Note: the PDK is modified. The flow below ran on ASAP7 with modified .lib files, in which the cells' delays, pin capacitances and power were randomly rescaled. The results are therefore not those of the original ASAP7. The other PDK files (.lef, .gds, wire RC) are unchanged.

`config.mk`:
```
export PLATFORM = asap7
export DESIGN_NAME = pc_fetch_unit
export DESIGN_NICKNAME = d
export VERILOG_FILES = /design/src/rtl/pc_fetch_unit.sv
export SDC_FILE = /design/constraint.sdc
export NUM_CORES = 1
export LEC_CHECK = 0
export ABC_AREA = 0
export BUFFER_PORTS_ARGS = -buffer_cell BUFx2_ASAP7_75t_R
export CELL_PAD_IN_SITES_DETAIL_PLACEMENT = 1
export CELL_PAD_IN_SITES_GLOBAL_PLACEMENT = 1
export CORE_MARGIN = 1
export CORE_UTILIZATION = 29
export CORNER = TC
export CTS_CLUSTER_DIAMETER = 5
export DETAILED_ROUTE_END_ITERATION = 6
export GPL_ROUTABILITY_DRIVEN = 0
export HOLD_SLACK_MARGIN = 15.0
export PLACE_DENSITY_LB_ADDON = 0.1
export SYNTH_ARGS = -nofsm -noshare
export SYNTH_HDL_FRONTEND = slang
export SYNTH_SLANG_ARGS = --single-unit
export TC_NLDM_LIB_FILES = /design/modified/asap7sc7p5t_AO_RVT_TT_nldm_211120.lib /design/modified/asap7sc7p5t_INVBUF_RVT_TT_nldm_220122.lib /design/modified/asap7sc7p5t_OA_RVT_TT_nldm_211120.lib /design/modified/asap7sc7p5t_SIMPLE_RVT_TT_nldm_211120.lib /design/modified/asap7sc7p5t_SEQ_RVT_TT_nldm_220123.lib
```
`constraint.sdc`:
```
# times in ps, capacitances in fF
create_clock -name clock -period 460 [get_ports clock]
set_clock_uncertainty 5 [all_clocks]
set_input_delay 92 -clock clock [delete_from_list [all_inputs] [get_ports clock]]
set_output_delay 92 -clock clock [all_outputs]
set_load 0.5 [all_outputs]
```
`src/rtl/pc_fetch_unit.sv`:
```
// rtl/pc_fetch_unit.sv - program counter owner and instruction fetch sequencer (optional PC_ALIGN_CHECK_EN)
module pc_fetch_unit #(
    parameter logic [63:0] RESET_PC = 64'h0,
    parameter int          RETIRE_W = 32
) (
    input  logic                clock,
    input  logic                reset,
    output logic                imem_req,
    output logic [63:0]         imem_addr,
    input  logic                imem_valid,
    input  logic [31:0]         imem_data,
    output logic [31:0]         instruction,
    output logic                instr_valid,
    input  logic [1:0]          ps,
    input  logic [63:0]         k,
    input  logic [63:0]         reg_a,
    input  logic                exec_stall,
    output logic [63:0]         pc,
    output logic [63:0]         pc_plus4,
    output logic [RETIRE_W-1:0] retire_count,
    output logic                fault
);

    typedef enum logic [1:0] {
        S_IDLE  = 2'd0,
        S_FETCH = 2'd1,
        S_EXEC  = 2'd2,
        S_FAULT = 2'd3
    } state_t;

    state_t      state;
    state_t      state_next;
    logic [63:0] pc_target;
    logic        advance;
    logic        misaligned;
    logic        take_fault;
    logic        commit;
    logic        capture;

    localparam logic [RETIRE_W-1:0] RETIRE_ONE = {{(RETIRE_W-1){1'b0}}, 1'b1};

    // Candidate next PC; ps=00 keeps the current PC so the instruction repeats.
    always_comb begin
        pc_target = pc;
        case (ps)
            2'b01:   pc_target = pc + 64'd4;
            2'b10:   pc_target = reg_a;
            2'b11:   pc_target = pc + (k << 2);
            default: pc_target = pc;
        endcase
    end

    assign advance = (state == S_EXEC) && !exec_stall && (ps != 2'b00);

`ifdef PC_ALIGN_CHECK_EN
    assign misaligned = ps[1] && (pc_target[1:0] != 2'b00);
`else
    assign misaligned = 1'b0;
`endif

    assign take_fault = advance && misaligned;
    assign commit     = advance && !misaligned;
    assign capture    = (state == S_FETCH) && imem_valid;

    always_ff @(posedge clock) begin
        if (reset) begin
            state <= S_IDLE;
        end else begin
            state <= state_next;
        end
    end

    always_comb begin
        state_next = state;
        case (state)
            S_IDLE:  state_next = S_FETCH;
            S_FETCH: if (imem_valid) state_next = S_EXEC;
            S_EXEC: begin
                if (take_fault) begin
                    state_next = S_FAULT;
                end else if (commit) begin
                    state_next = S_FETCH;
                end
            end
`ifdef PC_ALIGN_CHECK_EN
            S_FAULT: state_next = S_FAULT;
`endif
            default: state_next = S_IDLE;
        endcase
    end

    always_comb begin
        imem_req    = 1'b0;
        instr_valid = 1'b0;
        fault       = 1'b0;
        case (state)
            S_FETCH: imem_req    = 1'b1;
            S_EXEC:  instr_valid = 1'b1;
`ifdef PC_ALIGN_CHECK_EN
            S_FAULT: fault       = 1'b1;
`endif
            default: begin
                imem_req    = 1'b0;
                instr_valid = 1'b0;
                fault       = 1'b0;
            end
        endcase
    end

    // Datapath registers: PC, held instruction and retirement counter.
    always_ff @(posedge clock) begin
        if (reset) begin
            pc           <= RESET_PC;
            instruction  <= 32'h0;
            retire_count <= '0;
        end else begin
            if (capture) begin
                instruction <= imem_data;
            end
            if (commit) begin
                pc           <= pc_target;
                retire_count <= retire_count + RETIRE_ONE;
            end
        end
    end

    assign imem_addr = pc;
    assign pc_plus4  = pc + 64'd4;

endmodule

```
`asap7_excerpts/config.mk`:
```
# Some lines of asap7/config.mk
# The design's config.mk overrides what is set with ?=.
export DONT_USE_CELLS          = *x1p*_ASAP7* *xp*_ASAP7*
export DONT_USE_CELLS          += SDF* ICG*
export PLACE_DENSITY ?= 0.60
export MIN_ROUTING_LAYER       ?= M2
export MIN_CLK_ROUTING_LAYER   ?= M4
export MAX_ROUTING_LAYER       ?= M7
```
`asap7_excerpts/tech.lef`:
```
# Some lines of asap7/lef/asap7_tech_1x_201209.lef
LAYER M1
  TYPE ROUTING ;
  DIRECTION VERTICAL ;
  PITCH 0.036 ;
  WIDTH 0.018 ;
END M1
LAYER M2
  TYPE ROUTING ;
  DIRECTION HORIZONTAL ;
  WIDTH 0.018 ;
  PITCH 0.045 0.036 ;
END M2
LAYER M3
  TYPE ROUTING ;
  DIRECTION VERTICAL ;
  PITCH 0.036 ;
  WIDTH 0.018 ;
END M3
LAYER M4
  TYPE ROUTING ;
  DIRECTION HORIZONTAL ;
  PITCH 0.048 ;
  WIDTH 0.024 ;
END M4
LAYER M5
  TYPE ROUTING ;
  DIRECTION VERTICAL ;
  PITCH 0.048 ;
  WIDTH 0.024 ;
END M5
LAYER M6
  TYPE ROUTING ;
  DIRECTION HORIZONTAL ;
  PITCH 0.064 ;
  WIDTH 0.032 ;
END M6
LAYER M7
  TYPE ROUTING ;
  DIRECTION VERTICAL ;
  PITCH 0.064 ;
  WIDTH 0.032 ;
  TYPE ROUTING ;
  DIRECTION VERTICAL ;
END M7
# Some lines of asap7/lef/asap7sc7p5t_28_R_1x_220121a.lef
SITE asap7sc7p5t
  CLASS CORE ;
  SIZE 0.054 BY 0.270 ;
END asap7sc7p5t
```
`asap7_excerpts/setRC.tcl`:
```
# Some lines of asap7/setRC.tcl
# kohm/um and fF/um, for estimates until the routed wires are extracted.
set_layer_rc -layer M2 -resistance 4.62311E-02 -capacitance 1.84542E-01
set_layer_rc -layer M3 -resistance 3.63251E-02 -capacitance 1.53955E-01
set_layer_rc -layer M4 -resistance 2.03083E-02 -capacitance 1.89434E-01
set_layer_rc -layer M5 -resistance 1.93005E-02 -capacitance 1.71593E-01
set_layer_rc -layer M6 -resistance 1.18619E-02 -capacitance 1.76146E-01
set_layer_rc -layer M7 -resistance 1.25311E-02 -capacitance 1.47030E-01
set_wire_rc -signal -resistance 3.23151E-02 -capacitance 1.73323E-01
set_wire_rc -clock -resistance 5.13971E-02 -capacitance 1.44549E-01
```
`asap7_excerpts/modified/cells.lib`:
```
/* modified .lib (not the original values) */
/* Excerpt of the modified library that the flow read. It holds, for a selection of cell families,
   the type with the most total area after synthesis of run 1. It also covers part of the worst
   setup path after layout of run 1. Some of that path's arcs have their delay table, with only the
   index points near the path's slews and loads. Where several tables fit an arc's edges, the
   slowest sets its delay; tables that set no delay on this path are left out. Further tables are
   examples, with their first few index points only. All files have the units and conditions of the
   first. Other cells, attributes and tables are omitted. */
/* /design/modified/asap7sc7p5t_AO_RVT_TT_nldm_211120.lib (modified) */
library (asap7sc7p5t_AO_RVT_TT_nldm_211120) {
  delay_model : table_lookup;
  capacitive_load_unit (1,ff);
  leakage_power_unit : "1pW";
  time_unit : "1ps";
  voltage_unit : "1V";
  nom_voltage : 0.7;
  lu_table_template (delay_template_7x7_x1) {
    variable_1 : input_net_transition;
    variable_2 : total_output_net_capacitance;
  }
  power_lut_template (power_template_7x7_x1) {
    variable_1 : input_transition_time;
    variable_2 : total_output_net_capacitance;
  }
  cell (AO21x1_ASAP7_75t_R) {
    area : 0.08748;
    leakage_power () {
      value : 121.333;
    }
    pin (Y) {
      direction : output;
      function : "(A1 * A2) + (B)";
      timing () {
        related_pin : "A1";
        timing_sense : positive_unate;
        timing_type : combinational;
        cell_rise (delay_template_7x7_x1) {
          index_1 ("5, 10");
          index_2 ("0.72, 1.44");
          values ( \
            "15.4822, 18.521", \
            "16.511, 19.5483" \
          );
        }
      }
      internal_power () {
        related_pin : "B";
        when : "(!A1 * !A2)";
        rise_power (power_template_7x7_x1) {
          index_1 ("5, 10");
          index_2 ("0.72, 1.44");
          values ( \
            "0.152619, 0.15874", \
            "0.146337, 0.152113" \
          );
        }
      }
    }
    pin (A1) {
      direction : input;
      capacitance : 0.461501;
    }
    pin (A2) {
      direction : input;
      capacitance : 0.473117;
    }
    pin (B) {
      direction : input;
      capacitance : 0.473712;
    }
  }
}
/* /design/modified/asap7sc7p5t_INVBUF_RVT_TT_nldm_220122.lib (modified) */
library (asap7sc7p5t_INVBUF_RVT_TT_nldm_211120) {
  lu_table_template (delay_template_7x7_x1) {
    variable_1 : input_net_transition;
    variable_2 : total_output_net_capacitance;
  }
  cell (BUFx2_ASAP7_75t_R) {
    area : 0.0729;
    leakage_power () {
      value : 90.0412;
    }
    pin (Y) {
      direction : output;
      function : "A";
    }
    pin (A) {
      direction : input;
      capacitance : 0.534279;
    }
  }
  cell (BUFx3_ASAP7_75t_R) {
    area : 0.08748;
    pin (Y) {
      direction : output;
      function : "A";
      timing () {
        related_pin : "A";
        timing_sense : positive_unate;
        timing_type : combinational;
        cell_fall (delay_template_7x7_x1) {
          index_1 ("10, 20");
          index_2 ("1.44, 2.88");
          values ( \
            "16.133, 18.0984", \
            "19.3798, 21.328" \
          );
        }
      }
    }
    pin (A) {
      direction : input;
      capacitance : 0.62959;
    }
  }
  cell (INVx1_ASAP7_75t_R) {
    area : 0.04374;
    leakage_power () {
      value : 24.5562;
    }
    pin (Y) {
      direction : output;
      function : "!A";
      timing () {
        related_pin : "A";
        timing_sense : negative_unate;
        timing_type : combinational;
        cell_rise (delay_template_7x7_x1) {
          index_1 ("5, 10, 20");
          index_2 ("0.72, 1.44");
          values ( \
            "4.14429, 5.90475", \
            "5.21962, 6.96954", \
            "6.95592, 9.16116" \
          );
        }
      }
    }
    pin (A) {
      direction : input;
      capacitance : 0.619928;
    }
  }
}
/* /design/modified/asap7sc7p5t_OA_RVT_TT_nldm_211120.lib (modified) */
library (asap7sc7p5t_OA_RVT_TT_nldm_211120) {
  lu_table_template (delay_template_7x7_x1) {
    variable_1 : input_net_transition;
    variable_2 : total_output_net_capacitance;
  }
  cell (OA211x2_ASAP7_75t_R) {
    area : 0.11664;
    leakage_power () {
      value : 96.6521;
    }
    pin (Y) {
      direction : output;
      function : "(A1 * B * C) + (A2 * B * C)";
      timing () {
        related_pin : "A1";
        timing_sense : positive_unate;
        timing_type : combinational;
        cell_rise (delay_template_7x7_x1) {
          index_1 ("5, 10");
          index_2 ("1.44, 2.88, 5.76");
          values ( \
            "18.7554, 21.7403, 26.7237", \
            "19.76, 22.7485, 27.7261" \
          );
        }
      }
    }
    pin (A1) {
      direction : input;
      capacitance : 0.483211;
    }
    pin (A2) {
      direction : input;
      capacitance : 0.511739;
    }
    pin (B) {
      direction : input;
      capacitance : 0.389874;
    }
    pin (C) {
      direction : input;
      capacitance : 0.400409;
    }
  }
}
/* /design/modified/asap7sc7p5t_SIMPLE_RVT_TT_nldm_211120.lib (modified) */
library (asap7sc7p5t_SIMPLE_RVT_TT_nldm_211120) {
  lu_table_template (delay_template_7x7_x1) {
    variable_1 : input_net_transition;
    variable_2 : total_output_net_capacitance;
  }
  power_lut_template (power_template_7x7_x1) {
    variable_1 : input_transition_time;
    variable_2 : total_output_net_capacitance;
  }
  cell (AND2x2_ASAP7_75t_R) {
    area : 0.08748;
    leakage_power () {
      value : 77.8887;
    }
    pin (Y) {
      direction : output;
      function : "(A * B)";
      timing () {
        related_pin : "A";
        timing_sense : positive_unate;
        timing_type : combinational;
        cell_rise (delay_template_7x7_x1) {
          index_1 ("5, 10, 20");
          index_2 ("1.44, 2.88");
          values ( \
            "16.2859, 19.289", \
            "17.3011, 20.2952", \
            "19.2359, 22.2248" \
          );
        }
      }
    }
    pin (A) {
      direction : input;
      capacitance : 0.410827;
    }
    pin (B) {
      direction : input;
      capacitance : 0.447374;
    }
  }
  cell (MAJx2_ASAP7_75t_R) {
    area : 0.13122;
    leakage_power () {
      value : 175.01;
    }
    pin (Y) {
      direction : output;
      function : "(A * B) + (A * C) + (B * C)";
      timing () {
        related_pin : "A";
        timing_sense : positive_unate;
        timing_type : combinational;
        cell_rise (delay_template_7x7_x1) {
          index_1 ("5, 10, 20");
          index_2 ("1.44, 2.88");
          values ( \
            "18.3175, 21.5678", \
            "19.5644, 22.8083", \
            "22.2986, 25.5298" \
          );
        }
      }
    }
    pin (A) {
      direction : input;
      capacitance : 0.633475;
    }
    pin (B) {
      direction : input;
      capacitance : 1.19537;
    }
    pin (C) {
      direction : input;
      capacitance : 1.01655;
    }
  }
  cell (NAND2x1_ASAP7_75t_R) {
    area : 0.08748;
    leakage_power () {
      value : 47.4425;
    }
    pin (Y) {
      direction : output;
      function : "(!A) + (!B)";
      timing () {
        related_pin : "A";
        timing_sense : negative_unate;
        timing_type : combinational;
        cell_rise (delay_template_7x7_x1) {
          index_1 ("5, 10, 20");
          index_2 ("0.72, 1.44, 2.88");
          values ( \
            "5.60363, 7.2043, 10.3263", \
            "6.52995, 8.18316, 11.2947", \
            "8.50538, 10.1274, 13.2776" \
          );
        }
      }
    }
    pin (A) {
      direction : input;
      capacitance : 0.802048;
    }
    pin (B) {
      direction : input;
      capacitance : 0.802168;
    }
  }
  cell (NOR2x1_ASAP7_75t_R) {
    area : 0.08748;
    leakage_power () {
      value : 51.6996;
    }
    pin (Y) {
      direction : output;
      function : "(!A * !B)";
      timing () {
        related_pin : "B";
        timing_sense : negative_unate;
        timing_type : combinational;
        cell_rise (delay_template_7x7_x1) {
          index_1 ("10, 20");
          index_2 ("0.72, 1.44");
          values ( \
            "9.51918, 12.4748", \
            "12.0323, 15.5087" \
          );
        }
      }
    }
    pin (A) {
      direction : input;
      capacitance : 0.921251;
    }
    pin (B) {
      direction : input;
      capacitance : 0.935806;
    }
  }
  cell (OR2x2_ASAP7_75t_R) {
    area : 0.08748;
    leakage_power () {
      value : 84.1042;
    }
    pin (Y) {
      direction : output;
      function : "(A) + (B)";
    }
    pin (A) {
      direction : input;
      capacitance : 0.450978;
    }
    pin (B) {
      direction : input;
      capacitance : 0.46348;
    }
  }
  cell (OR3x1_ASAP7_75t_R) {
    area : 0.08748;
    pin (Y) {
      direction : output;
      function : "(A) + (B) + (C)";
      timing () {
        related_pin : "C";
        timing_sense : positive_unate;
        timing_type : combinational;
        cell_fall (delay_template_7x7_x1) {
          index_1 ("20, 40");
          index_2 ("0.72, 1.44, 2.88, 5.76");
          values ( \
            "25.2416, 28.151, 32.9507, 41.2905", \
            "28.2288, 31.1669, 35.9998, 44.3161" \
          );
        }
      }
    }
    pin (A) {
      direction : input;
      capacitance : 0.526443;
    }
    pin (B) {
      direction : input;
      capacitance : 0.492225;
    }
    pin (C) {
      direction : input;
      capacitance : 0.49248;
    }
  }
  cell (OR3x2_ASAP7_75t_R) {
    area : 0.10206;
    pin (Y) {
      direction : output;
      function : "(A) + (B) + (C)";
      timing () {
        related_pin : "B";
        timing_sense : positive_unate;
        timing_type : combinational;
        cell_fall (delay_template_7x7_x1) {
          index_1 ("20, 40, 80");
          index_2 ("2.88, 5.76, 11.52");
          values ( \
            "33.9756, 39.3468, 48.3057", \
            "37.9027, 43.2662, 52.1808", \
            "44.6203, 50.1473, 59.2909" \
          );
        }
      }
    }
    pin (A) {
      direction : input;
      capacitance : 0.526399;
    }
    pin (B) {
      direction : input;
      capacitance : 0.49049;
    }
    pin (C) {
      direction : input;
      capacitance : 0.516618;
    }
  }
  cell (TIELOx1_ASAP7_75t_R) {
    area : 0.04374;
    leakage_power () {
      value : 1.10925;
    }
    pin (L) {
      direction : output;
      function : "0";
    }
  }
  cell (XNOR2x2_ASAP7_75t_R) {
    area : 0.16038;
    leakage_power () {
      value : 238.902;
    }
    pin (Y) {
      direction : output;
      function : "(A * B) + (!A * !B)";
      timing () {
        related_pin : "A";
        timing_sense : negative_unate;
        timing_type : combinational;
        when : "!B";
        cell_fall (delay_template_7x7_x1) {
          index_1 ("10, 20");
          index_2 ("1.44, 2.88, 5.76");
          values ( \
            "34.3701, 37.8922, 43.6367", \
            "37.383, 40.8903, 46.6403" \
          );
        }
      }
      internal_power () {
        related_pin : "B";
        when : "!A";
        rise_power (power_template_7x7_x1) {
          index_1 ("5, 10, 20");
          index_2 ("1.44, 2.88");
          values ( \
            "0.406444, 0.412949", \
            "0.403158, 0.409393", \
            "0.398319, 0.404554" \
          );
        }
      }
    }
    pin (A) {
      direction : input;
      capacitance : 1.03101;
    }
    pin (B) {
      direction : input;
      capacitance : 0.996769;
    }
  }
}
/* /design/modified/asap7sc7p5t_SEQ_RVT_TT_nldm_220123.lib (modified) */
library (asap7sc7p5t_SEQ_RVT_TT_nldm_220123) {
  lu_table_template (delay_template_7x7) {
    variable_1 : input_net_transition;
    variable_2 : total_output_net_capacitance;
  }
  power_lut_template (passive_power_template_7x1) {
    variable_1 : input_transition_time;
  }
  cell (DFFHQNx1_ASAP7_75t_R) {
    area : 0.2916;
    leakage_power () {
      value : 114.868;
    }
    pin (QN) {
      direction : output;
      function : "IQN";
      timing () {
        related_pin : "CLK";
        timing_sense : non_unate;
        timing_type : rising_edge;
        cell_fall (delay_template_7x7) {
          index_1 ("10, 20");
          index_2 ("1.44, 2.88, 5.76");
          values ( \
            "38.2275, 44.2987, 53.3702", \
            "40.6168, 46.6866, 55.7604" \
          );
        }
      }
    }
    pin (CLK) {
      direction : input;
      capacitance : 0.469989;
      internal_power () {
        when : "(!D * !QN)";
        fall_power (passive_power_template_7x1) {
          index_1 ("5, 10");
          values ( \
            "0.487761, 0.484844" \
          );
        }
      }
    }
    pin (D) {
      direction : input;
      capacitance : 0.553234;
    }
    ff (IQN,IQNN) {
      clocked_on : "CLK";
      next_state : "!D";
    }
  }
}
```
(results with the modified .lib)
After elaboration in Yosys (flattened, before gate mapping)
Cells that the tools add are included.
- flip-flop bits (word level): 130
- latch bits: 0
- memory bits (writable): 0
- ROM bits: 0
- input bits: 166
- output and inout port bits: 259
- logic and storage cells: 29
- memories: 0
- add/subtract/negate cells: 3
- multipliers: 0
- divide/modulo/power cells: 0
- $lt $le $gt $ge: 0
- eq/ne operators: 7
- shift-type cells: 0
- multiplexer cells: 6
- bitwise logic cells: 0
- reduce and logical (&&, ||, !) cells: 9
- operators by type and width (operator ; number):
    $pmux W64 S3 ; 1
    $add A64 B3 Y64 const B ; 1
    $add A64 B64 Y64 ; 1
    $add A32 B1 Y32 const B ; 1
    $eq A2 B2 Y1 const B ; 3
    $pmux W2 S3 ; 1
    $eq A2 B1 Y1 const B ; 2
    $mux W2 ; 2
    $ne A2 B2 Y1 const B ; 2
    $reduce_and A2 Y1 ; 2
    $logic_and A1 B1 Y1 ; 3
    $reduce_bool A3 Y1 ; 1
    $logic_not A2 Y1 ; 1
    $mux W1 ; 2
    $reduce_bool A2 Y1 ; 1
    $logic_not A1 Y1 ; 1

Depth between registers and ports, before layout
Gate-level depths: netlist of run 1.
- depth in word-level cells: 5
- depth in mapped cells: 14
- gate-level depth less buffers: 13

Worst setup path after synthesis of run 1
Ideal clock, no wire load.
- path kind: input -> register
- start point: input ps[1]
- end point: register retire_count[31]
- library setup time: 3.7 ps
- data arrival time: 448.9 ps
- required time: 451.3 ps
- slack: 2.4 ps
- cell stages on the path: 11
- path buffers: 1
- path through: BUFx4f > NOR2x1 > OR4x1 > OR5x1 > OR5x1 > OR4x1 > OR4x1 > OR4x1 > OR5x1 > XNOR2x1 > AND2x2
- word-level cells in the longest chain between the ends: 2
- RTL lines (item ; RTL line ; text):
    from (decl) ; 14 ; input logic [1:0] ps,
    $reduce_bool A2 Y1 ; 53 ; assign advance = (state == S_EXEC) && !exec_stall && (ps != 2'b00);
    $logic_and A1 B1 Y1 ; 53 ;
    to (signal assigned) ; 122 ; retire_count <= retire_count + RETIRE_ONE;
    to (decl) ; 20 ; output logic [RETIRE_W-1:0] retire_count,
Every way passes these cells.
A chain may end at the register's enable or synchronous reset.

Worst setup path after layout of run 1
- start point: register pc[5] (netlist: imem_addr[5])
- end point: output pc_plus4[63]
- word-level cells in the longest chain between the ends: 1
- RTL lines (item ; RTL line ; text):
    from (decl) ; 18 ; output logic [63:0] pc,
    from (signal assigned) ; 121 ; pc <= pc_target;
    $add A64 B3 Y64 ; 128 ; assign pc_plus4 = pc + 64'd4;
    to (decl) ; 19 ; output logic [63:0] pc_plus4,
Every way passes these cells.

Use of the excerpt's cells after synthesis of run 1
- cells by type (library cell ; number ; total area (sq um)):
    DFFHQNx1 ; 130 ; 37.908
    XNOR2x2 ; 115 ; 18.444
    AO21x1 ; 178 ; 15.571
    AND2x2 ; 154 ; 13.472
    OA211x2 ; 104 ; 12.131
    BUFx2 ; 139 ; 10.133
    INVx1 ; 167 ; 7.305
    OR2x2 ; 61 ; 5.336
    OR3x1 ; 58 ; 5.074
    NAND2x1 ; 41 ; 3.587
    MAJx2 ; 26 ; 3.412
    NOR2x1 ; 29 ; 2.537
    TIELOx1 ; 1 ; 0.044
    other types (27) ; 458 ; 55.929
    total ; 1661 ; 190.881

Slew, load and delay along the final worst setup path of run 1
Loads are pin plus wire capacitance. Wire resistance can move a delay away from a plain table lookup.
- path kind: register -> output
- launch clock arrival: 69.1 ps
- arcs (library cell ; pins ; edge in and out ; wire delay to the input (ps) ; input transition (ps) ; output load (fF) ; arc delay (ps) ; output arrival (ps)):
    DFFHQNx1 ; CLK -> QN ; rise -> fall ; 0.0 ; 12.7 ; 3.24 ; 45.9 ; 115.0
    OR5x1 ; A -> Y ; fall -> fall ; 0.6 ; 27.9 ; 2.07 ; 39.9 ; 155.4
    OR3x1 ; C -> Y ; fall -> fall ; 0.4 ; 21.8 ; 2.30 ; 31.1 ; 186.9
    OR4x2 ; B -> Y ; fall -> fall ; 0.5 ; 19.3 ; 7.74 ; 48.4 ; 235.9
    OR3x2 ; B -> Y ; fall -> fall ; 5.2 ; 38.8 ; 4.88 ; 40.6 ; 281.7
    OR3x1 ; C -> Y ; fall -> fall ; 1.8 ; 23.9 ; 1.98 ; 30.4 ; 313.8
    NOR2x1 ; B -> Y ; fall -> rise ; 0.3 ; 17.4 ; 1.22 ; 13.6 ; 327.8
    XNOR2x2 ; A -> Y ; rise -> fall ; 0.1 ; 17.6 ; 1.51 ; 36.8 ; 364.7
    BUFx3 ; A -> Y ; fall -> fall ; 0.2 ; 11.9 ; 0.81 ; 15.9 ; 380.7
- data arrival time: 380.8 ps
- required time: 363.0 ps
- slack: -17.8 ps

(results with the modified .lib)
==> impl_metrics.ini, run 1 <==
[placed_design]
dp_slack_ps = 6.29
dp_hpwl_mm = 5.76
dpl_cell_area_um2 = 221
placed_cells_incl_taps = 2213
port_buffers = 421

[die]
fp.dieH_um = 27.7
start_util = 0.294
coreArea_um2 = 650
die_w_um = 27.7
die_area_um2 = 765
pin_count = 425
row_count = 94

[final_layout]
fillerInstances = 4114
area_delta_synth_final_pct = 21.8
n_antenna_cell = 0
layoutNonFillerInstCount = 2268
final_nets = 2186
final_cell_area_um2 = 232
layout-drive-gt1-share = 0.548

[setup_path]
required_ps = 363
rr_endpoint = retire_count[31]
endpoint = pc_plus4[63]
startpoint_type = flop
reg2reg_depth = 10
crit_type = flop to output pin
end_kind = output pin
worstReg2RegStart = retire_count[5]
critPathArrivalTime_ps = 381
crit_start = imem_addr[5]
crit_fanout = 5
r2r_slack_ps = 45

[pwr]
clkPwrFrac = 0.508
p_int_mw = 0.871
p_switching_mw = 0.339
power_frac_seq = 0.257
swShare = 0.280
power_frac_comb = 0.235
vdd_drop_max_mv = 3.31
total_power_mw = 1.21
power.leakage_nw = 171
power_density_nw_per_um2 = 5210

[drt]
antenna_left = 0
totalWireLength_mm = 7.25
routed_via_density = 7.83
via_count = 17800
wl_per_cell_um = 3.20
wl_m2_mm = 3.01
drcViolationCount = 0
dr_wl_m3_mm = 3.27
route.m4.wl_um = 593
dr.first_iter.drc_count = 389
first_pass_iters = 4

[timing]
fin_crit_sh = 1.04
worst_slack_ps = -17.8
tightestPinTransition_ps = 205
min_period_ps = 478
fmax_mhz = 2090
finalHoldViolCount = 0
finalSetupViolCount = 21
hold_slack_ps = 33.2
slew_headroom = 0.359
drv_slew = 0
grt_setup_unrepaired = yes

[grt]
grt_pass1_vias = 16500
grt_pass1_wl_mm = 10.3
grt_max_degree = 76
overflow = 0
grt.total_usage = 0.111

[outcome]
status = finished, violations left
violations = setup timing

[synthesis]
synthTopCellsByCount = AO21x1 (178), INVx1 (167), AND2x2 (154)
synth_nets = 1828
ys_seq_area_frac = 0.199
async_flop_share = 0
synth.distinct_cells = 40
yosysMostFrequentCell = AO21x1
synth_top_area_frac = 0.199
ys_ff_latch = 130
synthFlopType = DFFHQNx1
syn_area_per_cell_um2 = 0.115
synth_top_area_cell = DFFHQNx1
syn-cell-area_um2 = 191
netlist_instances = 1661
synth_area_leaders = DFFHQNx1 (20%), XNOR2x2 (9.7%), AO21x1 (8.2%)
ys.warnings.count = 1

[clocking]
clk_latency_ps = 81
hold_buffers = 0
cts_tree = built
cts-root-buf = BUFx8
numCtsBuffers = 17
clock-sinks = 130
h-tree-depth = 4
cts_buffer_depth = 2
path_clk_slew_ps = 14

[hold_path]
min_from = imem_data[0]
hold_class = primary input to flop

[run]
maxCapViolCount = 0
==> power by group through the flow <==
stage / Sequential [mW] / Combinational, mW / Clock, mW
after CTS: 0.312 / 0.285 / 0.621
after floorplan: 0.318 / 0.194 / 0
after global placement: 0.319 / 0.282 / 0
final: 0.311 / 0.284 / 0.615
after detailed placement: 0.319 / 0.282 / 0
after global routing: 0.312 / 0.298 / 0.635
==> metrics by stage <==
step                 util  TNS [ps]
CTS                 0.357      -333
finish              0.358      -206
global placement    0.341         0
floorplan               -         0
detailed placement  0.341         0
global route        0.358      -442
==> critical path: stages (launching register included) <==
cell      delay, ps
DFFHQNx1         46
OR5x1            40
OR3x1            31
OR4x2            48
OR3x2            41
OR3x1            30
NOR2x1           14
XNOR2x2          37
BUFx3            16
==> per-layer routing <==
layer | track usage | vias to the layer above | part of all wire
M4 | 0.0382 | 292 | 0.082
M2 | 0.253 | 9863 | 0.42
M1 | - | 6603 | -
M7 | 0 | - | 0
M6 | 0 | 0 | 0.00041
M3 | 0.211 | 999 | 0.45
M5 | 0.0379 | 2 | 0.052
==> cells by family after synthesis <==
family,after synthesis,share of synthesized area
AND/OR/NAND/NOR,497,0.239
other,1,0.000229
XOR/XNOR,149,0.125
AO/OA/AOI/OAI,550,0.326
adder cells (fa/ha/maj),27,0.0189
flip-flops,130,0.199
buffers and inverters,307,0.0920
==> worst min path at each step <==
stage / end / slack (ps) / cells after the start
after detailed placement: retire_count[26] / 43 / 2
after floorplan: retire_count[30] / 40 / 2
after CTS: instruction[18] / 30 / 2
after global routing: imem_addr[1] / 31 / 2
final: instruction[0] / 33 / 2
after global placement: retire_count[23] / 42 / 2
==> area by class of cell <==
class,count,area (um2),share of cell area
Clock buffer,19,5.95,0.0256
Clock inverter,13,2.58,0.0111
Inverter,167,7.32,0.0315
Multi-Input combinational cell,1223,136,0.583
Sequential cell,130,37.9,0.163
Tap cell,236,6.88,0.0296
Tie cell,1,0.0437,0.000188
Timing Repair Buffer,479,36.1,0.155
==> sequential cells by signal (all words and copies together) (netlist names) <==
name / flops
state: 2
retire_count: 32
instruction: 32
imem_addr: 64
==> placed cells by master, fill, tap and decap left out, drive strengths merged, types with 2 or more instances in the layout <==
cell type / n
AO211: 3
AOI221: 8
NOR2: 29
NAND2: 41
AOI22: 3
AND2: 154
OA21: 85
MAJ: 26
AO21: 178
AND3: 78
AO22: 17
AO32: 11
AOI211: 5
AO31: 2
AOI21: 31
OAI21: 19
XNOR2: 116
NOR3: 8
OR2: 61
NAND3: 4
OA211: 104
BUF: 498
OR4: 31
OR5: 19
CKINVDC: 5
AND4: 13
OA22: 6
XOR2: 33
AO221: 74
OR3: 58
DFFHQN: 130
INV: 175
==> what timing repair did <==
| action | in CTS | in global routing |
|---|---|---|
| gates resized for setup | 24 | 2 |
| cloned | 0 | 0 |
| setup buffers | 20 | 4 |
| endpoints found under the setup margin | 31 | 25 |
| pin swaps | 21 | 3 |
Power figures use the tool's default switching activity.
==> run 2, diff against run 1 <==
- clock period: 460 -> 431 ps (I/O delays scaled with it)
(results with the modified .lib)
==> run 2 against run 1 <==
Worst hold slack worse by 1.1 ps. Core utilization grew 0.61 points. Clock-buffer cell count up 2. First-iteration DRC count increased by 6.2%. Via count increased by 1.5%. Sequential power grew 6.8%. Critical path type unchanged. Total power is 8.7% higher. The flow still finishes with violations (setup timing). Global-route usage about the same. Combinational power grew 8.8%. Critical endpoint unchanged. Final cell count is 1.2% higher. Worst setup slack worse by 33 ps.
==> impl_metrics.ini, run 2 (same netlist as run 1, synthesis figures left out) <==
[outcome]
status = finished, violations left
violations = setup timing

[timing]
grt_setup_unrepaired = yes
worst_slack_ps = -50.9
drv_slew = 0
min_period_ps = 482
slew_headroom = 0.395
finalSetupViolCount = 39
hold_slack_ps = 32.1
finalHoldViolCount = 0
tightestPinTransition_ps = 194
fin_crit_sh = 1.12
fin_tns_setup_ps = -902
fmax_mhz = 2080

[pwr]
total_power_mw = 1.32
power_density_nw_per_um2 = 5570
power.leakage_nw = 178
vdd_drop_max_mv = 3.46

[die]
row_count = 94
die_w_um = 27.7
die_area_um2 = 765
fp.dieH_um = 27.7
pin_count = 425
coreArea_um2 = 650
start_util = 0.294

[drt]
totalWireLength_mm = 7.27
first_pass_iters = 4
wl_per_cell_um = 3.17
routed_via_density = 7.85
antenna_left = 0
dr.first_iter.drc_count = 413
drcViolationCount = 0
via_count = 18000

[setup_path]
end_kind = output pin
reg2reg_depth = 14
required_ps = 340
rr_endpoint = imem_addr[62]
r2r_slack_ps = 27
critPathArrivalTime_ps = 391
crit_type = flop to output pin
crit_path_top_delay_cell = OR4x2
crit_fanout = 7
crit_path_max_incr_delay_ps = 49
worstReg2RegStart = imem_addr[2]
cp_cell_sequence = OR4x1, OR5x1, OR4x2, OR3x2, OR3x1, NOR2x1, XNOR2x2, BUFx3
startpoint_type = flop

[placed_design]
placed_cells_incl_taps = 2236
dp_slack_ps = -5.59
dp_hpwl_mm = 5.79
port_buffers = 421

[final_layout]
area_delta_synth_final_pct = 23.9
layoutNonFillerInstCount = 2296
largest_reg_flops = 64
final_cell_mix = BUFx2 (380), AO21x1 (178), INVx1 (164), AND2x2 (153), DFFHQNx1 (130)
layout-drive-gt1-share = 0.555
final_nets = 2214
layout_commonest_cell = BUFx2
n_antenna_cell = 0
regArea_um2 = 37.9
fillerInstances = 4162
multi_input_area_um2 = 136

[grt]
grt_max_degree = 76
overflow = 0
grt.total_usage = 0.111
grt_pass1_wl_mm = 10.3
grt_pass1_vias = 16500

[clocking]
cts_buffer_depth = 2
numCtsBuffers = 17
clk_latency_ps = 73
h-tree-depth = 4
cts_tree = built
hold_buffers = 0
clock-sinks = 130
path_clk_slew_ps = 13
cts-root-buf = BUFx8

[hold_path]
hold_class = primary input to flop
worst_hold_path.endpoint = imem_addr[55]
hold_depth = 3
min_from = reg_a[55]

[run]
maxCapViolCount = 0
run 2: cell count changes in the layout (fill, tap and decap cells not counted), sizes merged:
cell	previous run	this run
BUF	498	528
INV	175	173
run 2: stage by stage:
| stage | instance area (um2) | utilization |
|---|---|---|
| floorplan | 191 | - |
| global placement | 223 | 0.344 |
| detailed placement | 223 | 0.344 |
| CTS | 236 | 0.363 |
| global route | 236 | 0.364 |
| finish | 236 | 0.364 |
run 2: per-layer routing:
metal / wire length (um) / vias up / global-route usage
M7: 0 / - / 0
M2: 3010 / 10100 / 0.256
M1: - / 6658 / -
M3: 3360 / 994 / 0.216
M4: 557 / 283 / 0.0327
M5: 343 / 0 / 0.0347
M6: 0 / 0 / 0
run 2: area by class of cell:
cell class              instances  area share
well taps                     236      0.0291
tie cells                       1    0.000185
repair buffers                507       0.168
inverters                     167      0.0311
flip-flops and latches        130       0.160
multi-input cells            1223       0.574
clock buffers                  21      0.0275
clock inverters                11     0.00943
run 2: power breakdown:
part | internal [mW] | switching [mW]
sequential | 0.323 | 0.00913
combinational | 0.177 | 0.132
clock | 0.463 | 0.211
run 2: worst max path at each step:
stage	startpoint	end	slack (ps)	depth (start not counted)
detailed placement	ps[1]	retire_count[31]	-6	11
global route	imem_addr[6]	pc_plus4[63]	-65	8
global placement	ps[1]	retire_count[31]	-6	11
floorplan	ps[1]	retire_count[31]	0.06	11
CTS	imem_addr[5]	pc_plus4[63]	-55	8
finish	imem_addr[13]	pc_plus4[63]	-51	8
run 2: timing repair:
item,CTS,global route
setup endpoints to repair,40,40
gates resized for setup,58,13
pin swaps,26,19
setup buffers,24,7
run 2: worst max-delay path, delay by kind of cell (launching register included):
kind / cells / cell delay, ps
buffers and inverters: 1 / 16
XOR/XNOR: 1 / 36
flip-flops: 1 / 39
AND/OR/NAND/NOR: 6 / 217
==> run 3, diff against run 2 <==
- CORE_UTILIZATION: 29 -> 37
- HOLD_SLACK_MARGIN: 15.0 -> 10.0
(results with the modified .lib)
==> run 3 against run 2 <==
Die area down 20%. Combinational power down 2%. Final cell count down 3.6%. Worst hold slack better by 1.8 ps. Worst setup slack better by 9.4 ps. Largest cell class unchanged. The flow still finishes with violations (setup timing). Largest power group unchanged. Total power up 0.29%. Register-to-register slack about the same. Clock-buffer cell count unchanged. Core utilization up 9.5 points. Non-clock buffer count down 11.
==> impl_metrics.ini, run 3 (same netlist as run 1, synthesis figures left out) <==
[die]
coreArea_um2 = 508
pin_count = 425
start_util = 0.376
row_count = 83
die_w_um = 24.7
die_area_um2 = 611
fp.dieH_um = 24.7

[final_layout]
final_cell_mix = BUFx2 (382), AO21x1 (178), INVx1 (164), AND2x2 (153), DFFHQNx1 (130)
multi_input_area_um2 = 136
largest_reg_flops = 64
final_nets = 2203
area_delta_synth_final_pct = 22.1
layoutNonFillerInstCount = 2214
fillerInstances = 3572
post-route-util = 0.459
n_antenna_cell = 0
layout-drive-gt1-share = 0.553
layout_commonest_cell = BUFx2
regArea_um2 = 37.9

[pwr]
vdd_drop_max_mv = 3.02
power.leakage_nw = 177
power_density_nw_per_um2 = 5660

[setup_path]
worstReg2RegStart = imem_addr[2]
critPathArrivalTime_ps = 381
required_ps = 340
endpoint = pc_plus4[57]
crit_type = flop to output pin
reg2reg_depth = 14
r2r_slack_ps = 28
startpoint_type = flop
crit_start = imem_addr[2]
end_kind = output pin
crit_fanout = 4
rr_endpoint = imem_addr[62]

[clocking]
cts_tree = built
path_clk_slew_ps = 12
cts-root-buf = BUFx8
clk_latency_ps = 74
clock-sinks = 130
cts_buffer_depth = 2
hold_buffers = 0
numCtsBuffers = 17
h-tree-depth = 4

[drt]
antenna_left = 0
dr.first_iter.drc_count = 327
routed_via_density = 8.12
first_pass_iters = 4
via_count = 18000
wl_per_cell_um = 3.02
drcViolationCount = 0
totalWireLength_mm = 6.70

[timing]
fmax_mhz = 2120
finalSetupViolCount = 37
slew_headroom = 0.232
finalHoldViolCount = 0
worst_slack_ps = -41.4
fin_crit_sh = 1.10
tightestPinTransition_ps = 246
min_period_ps = 472
drv_slew = 0
grt_setup_unrepaired = yes

[outcome]
status = finished, violations left
violations = setup timing

[placed_design]
dp_hpwl_mm = 5.28
dp_slack_ps = 2.09
placed_cells_incl_taps = 2154
port_buffers = 421

[run]
maxCapViolCount = 0

[grt]
grt_max_degree = 76
grt_pass1_vias = 16400
grt_pass1_wl_mm = 9.73
overflow = 0
grt.total_usage = 0.128

[hold_path]
min_from = imem_data[4]
hold_class = primary input to flop
[run 3: cell count changes in the layout (fill, tap and decap cells not counted), moves of 2 or more]
cell,before,now
BUFx3,113,98
BUFx2,380,382
BUFx6f,13,16
INVx5,1,4
CKINVDCx5p33,3,1
INVx6,3,1
[run 3: layout make-up]
type,count,share of cell area
flip-flops and latches,130,0.163
repair buffers,496,0.166
clock inverters,10,0.00607
inverters,167,0.0316
tie cells,1,0.000188
well taps,166,0.0208
clock buffers,21,0.0293
multi-input cells,1223,0.583
[run 3: worst min-delay path by stage]
stage                                   to  slack, ps  cells past startpoint
after floorplan           retire_count[30]         40                      2
after global placement    retire_count[26]         42                      2
after detailed placement  retire_count[23]         43                      2
after CTS                   instruction[4]         28                      2
after global routing        instruction[3]         29                      2
final                       instruction[4]         34                      2
[run 3: routing by layer]
layer,up-vias,wire (um),track usage
M3,1091,3070,0.249
M1,6635,-,-
M4,272,598,0.0403
M7,-,0,0
M2,9969,2740,0.296
M5,0,281,0.0387
M6,0,0,0
[run 3: repair_timing]
item	in CTS	in global routing
setup buffers	20	13
endpoints found under the setup margin	37	42
endpoints found under the hold margin	0	0
resized for setup	46	29
pin swaps	29	17
[run 3: critical path, cell delays in order (launching register included)]
cell	delay, ps
DFFHQNx1	38
OR5x1	45
OR3x1	33
OR4x2	48
OR3x2	40
BUFx3	20
BUFx6f	14
OR2x2	20
XNOR2x2	29
BUFx3	15
[run 3: report_power, final]
group	switching [mW]	total (mW)	internal [mW]
registers	0.00927	0.332	0.323
logic	0.129	0.304	0.175
clock network	0.200	0.683	0.483
[run 3: through the flow]
stage               TNS, ps  hold WS [ps]  total power, mW  cell area [um2]
floorplan                 0          40.5            0.547              191
global route          -1412          28.9             1.35              233
CTS                    -983          27.5             1.32              232
global placement          0          42.3            0.639              220
finish                 -987          33.9             1.32              233
detailed placement        0          42.6            0.641              220
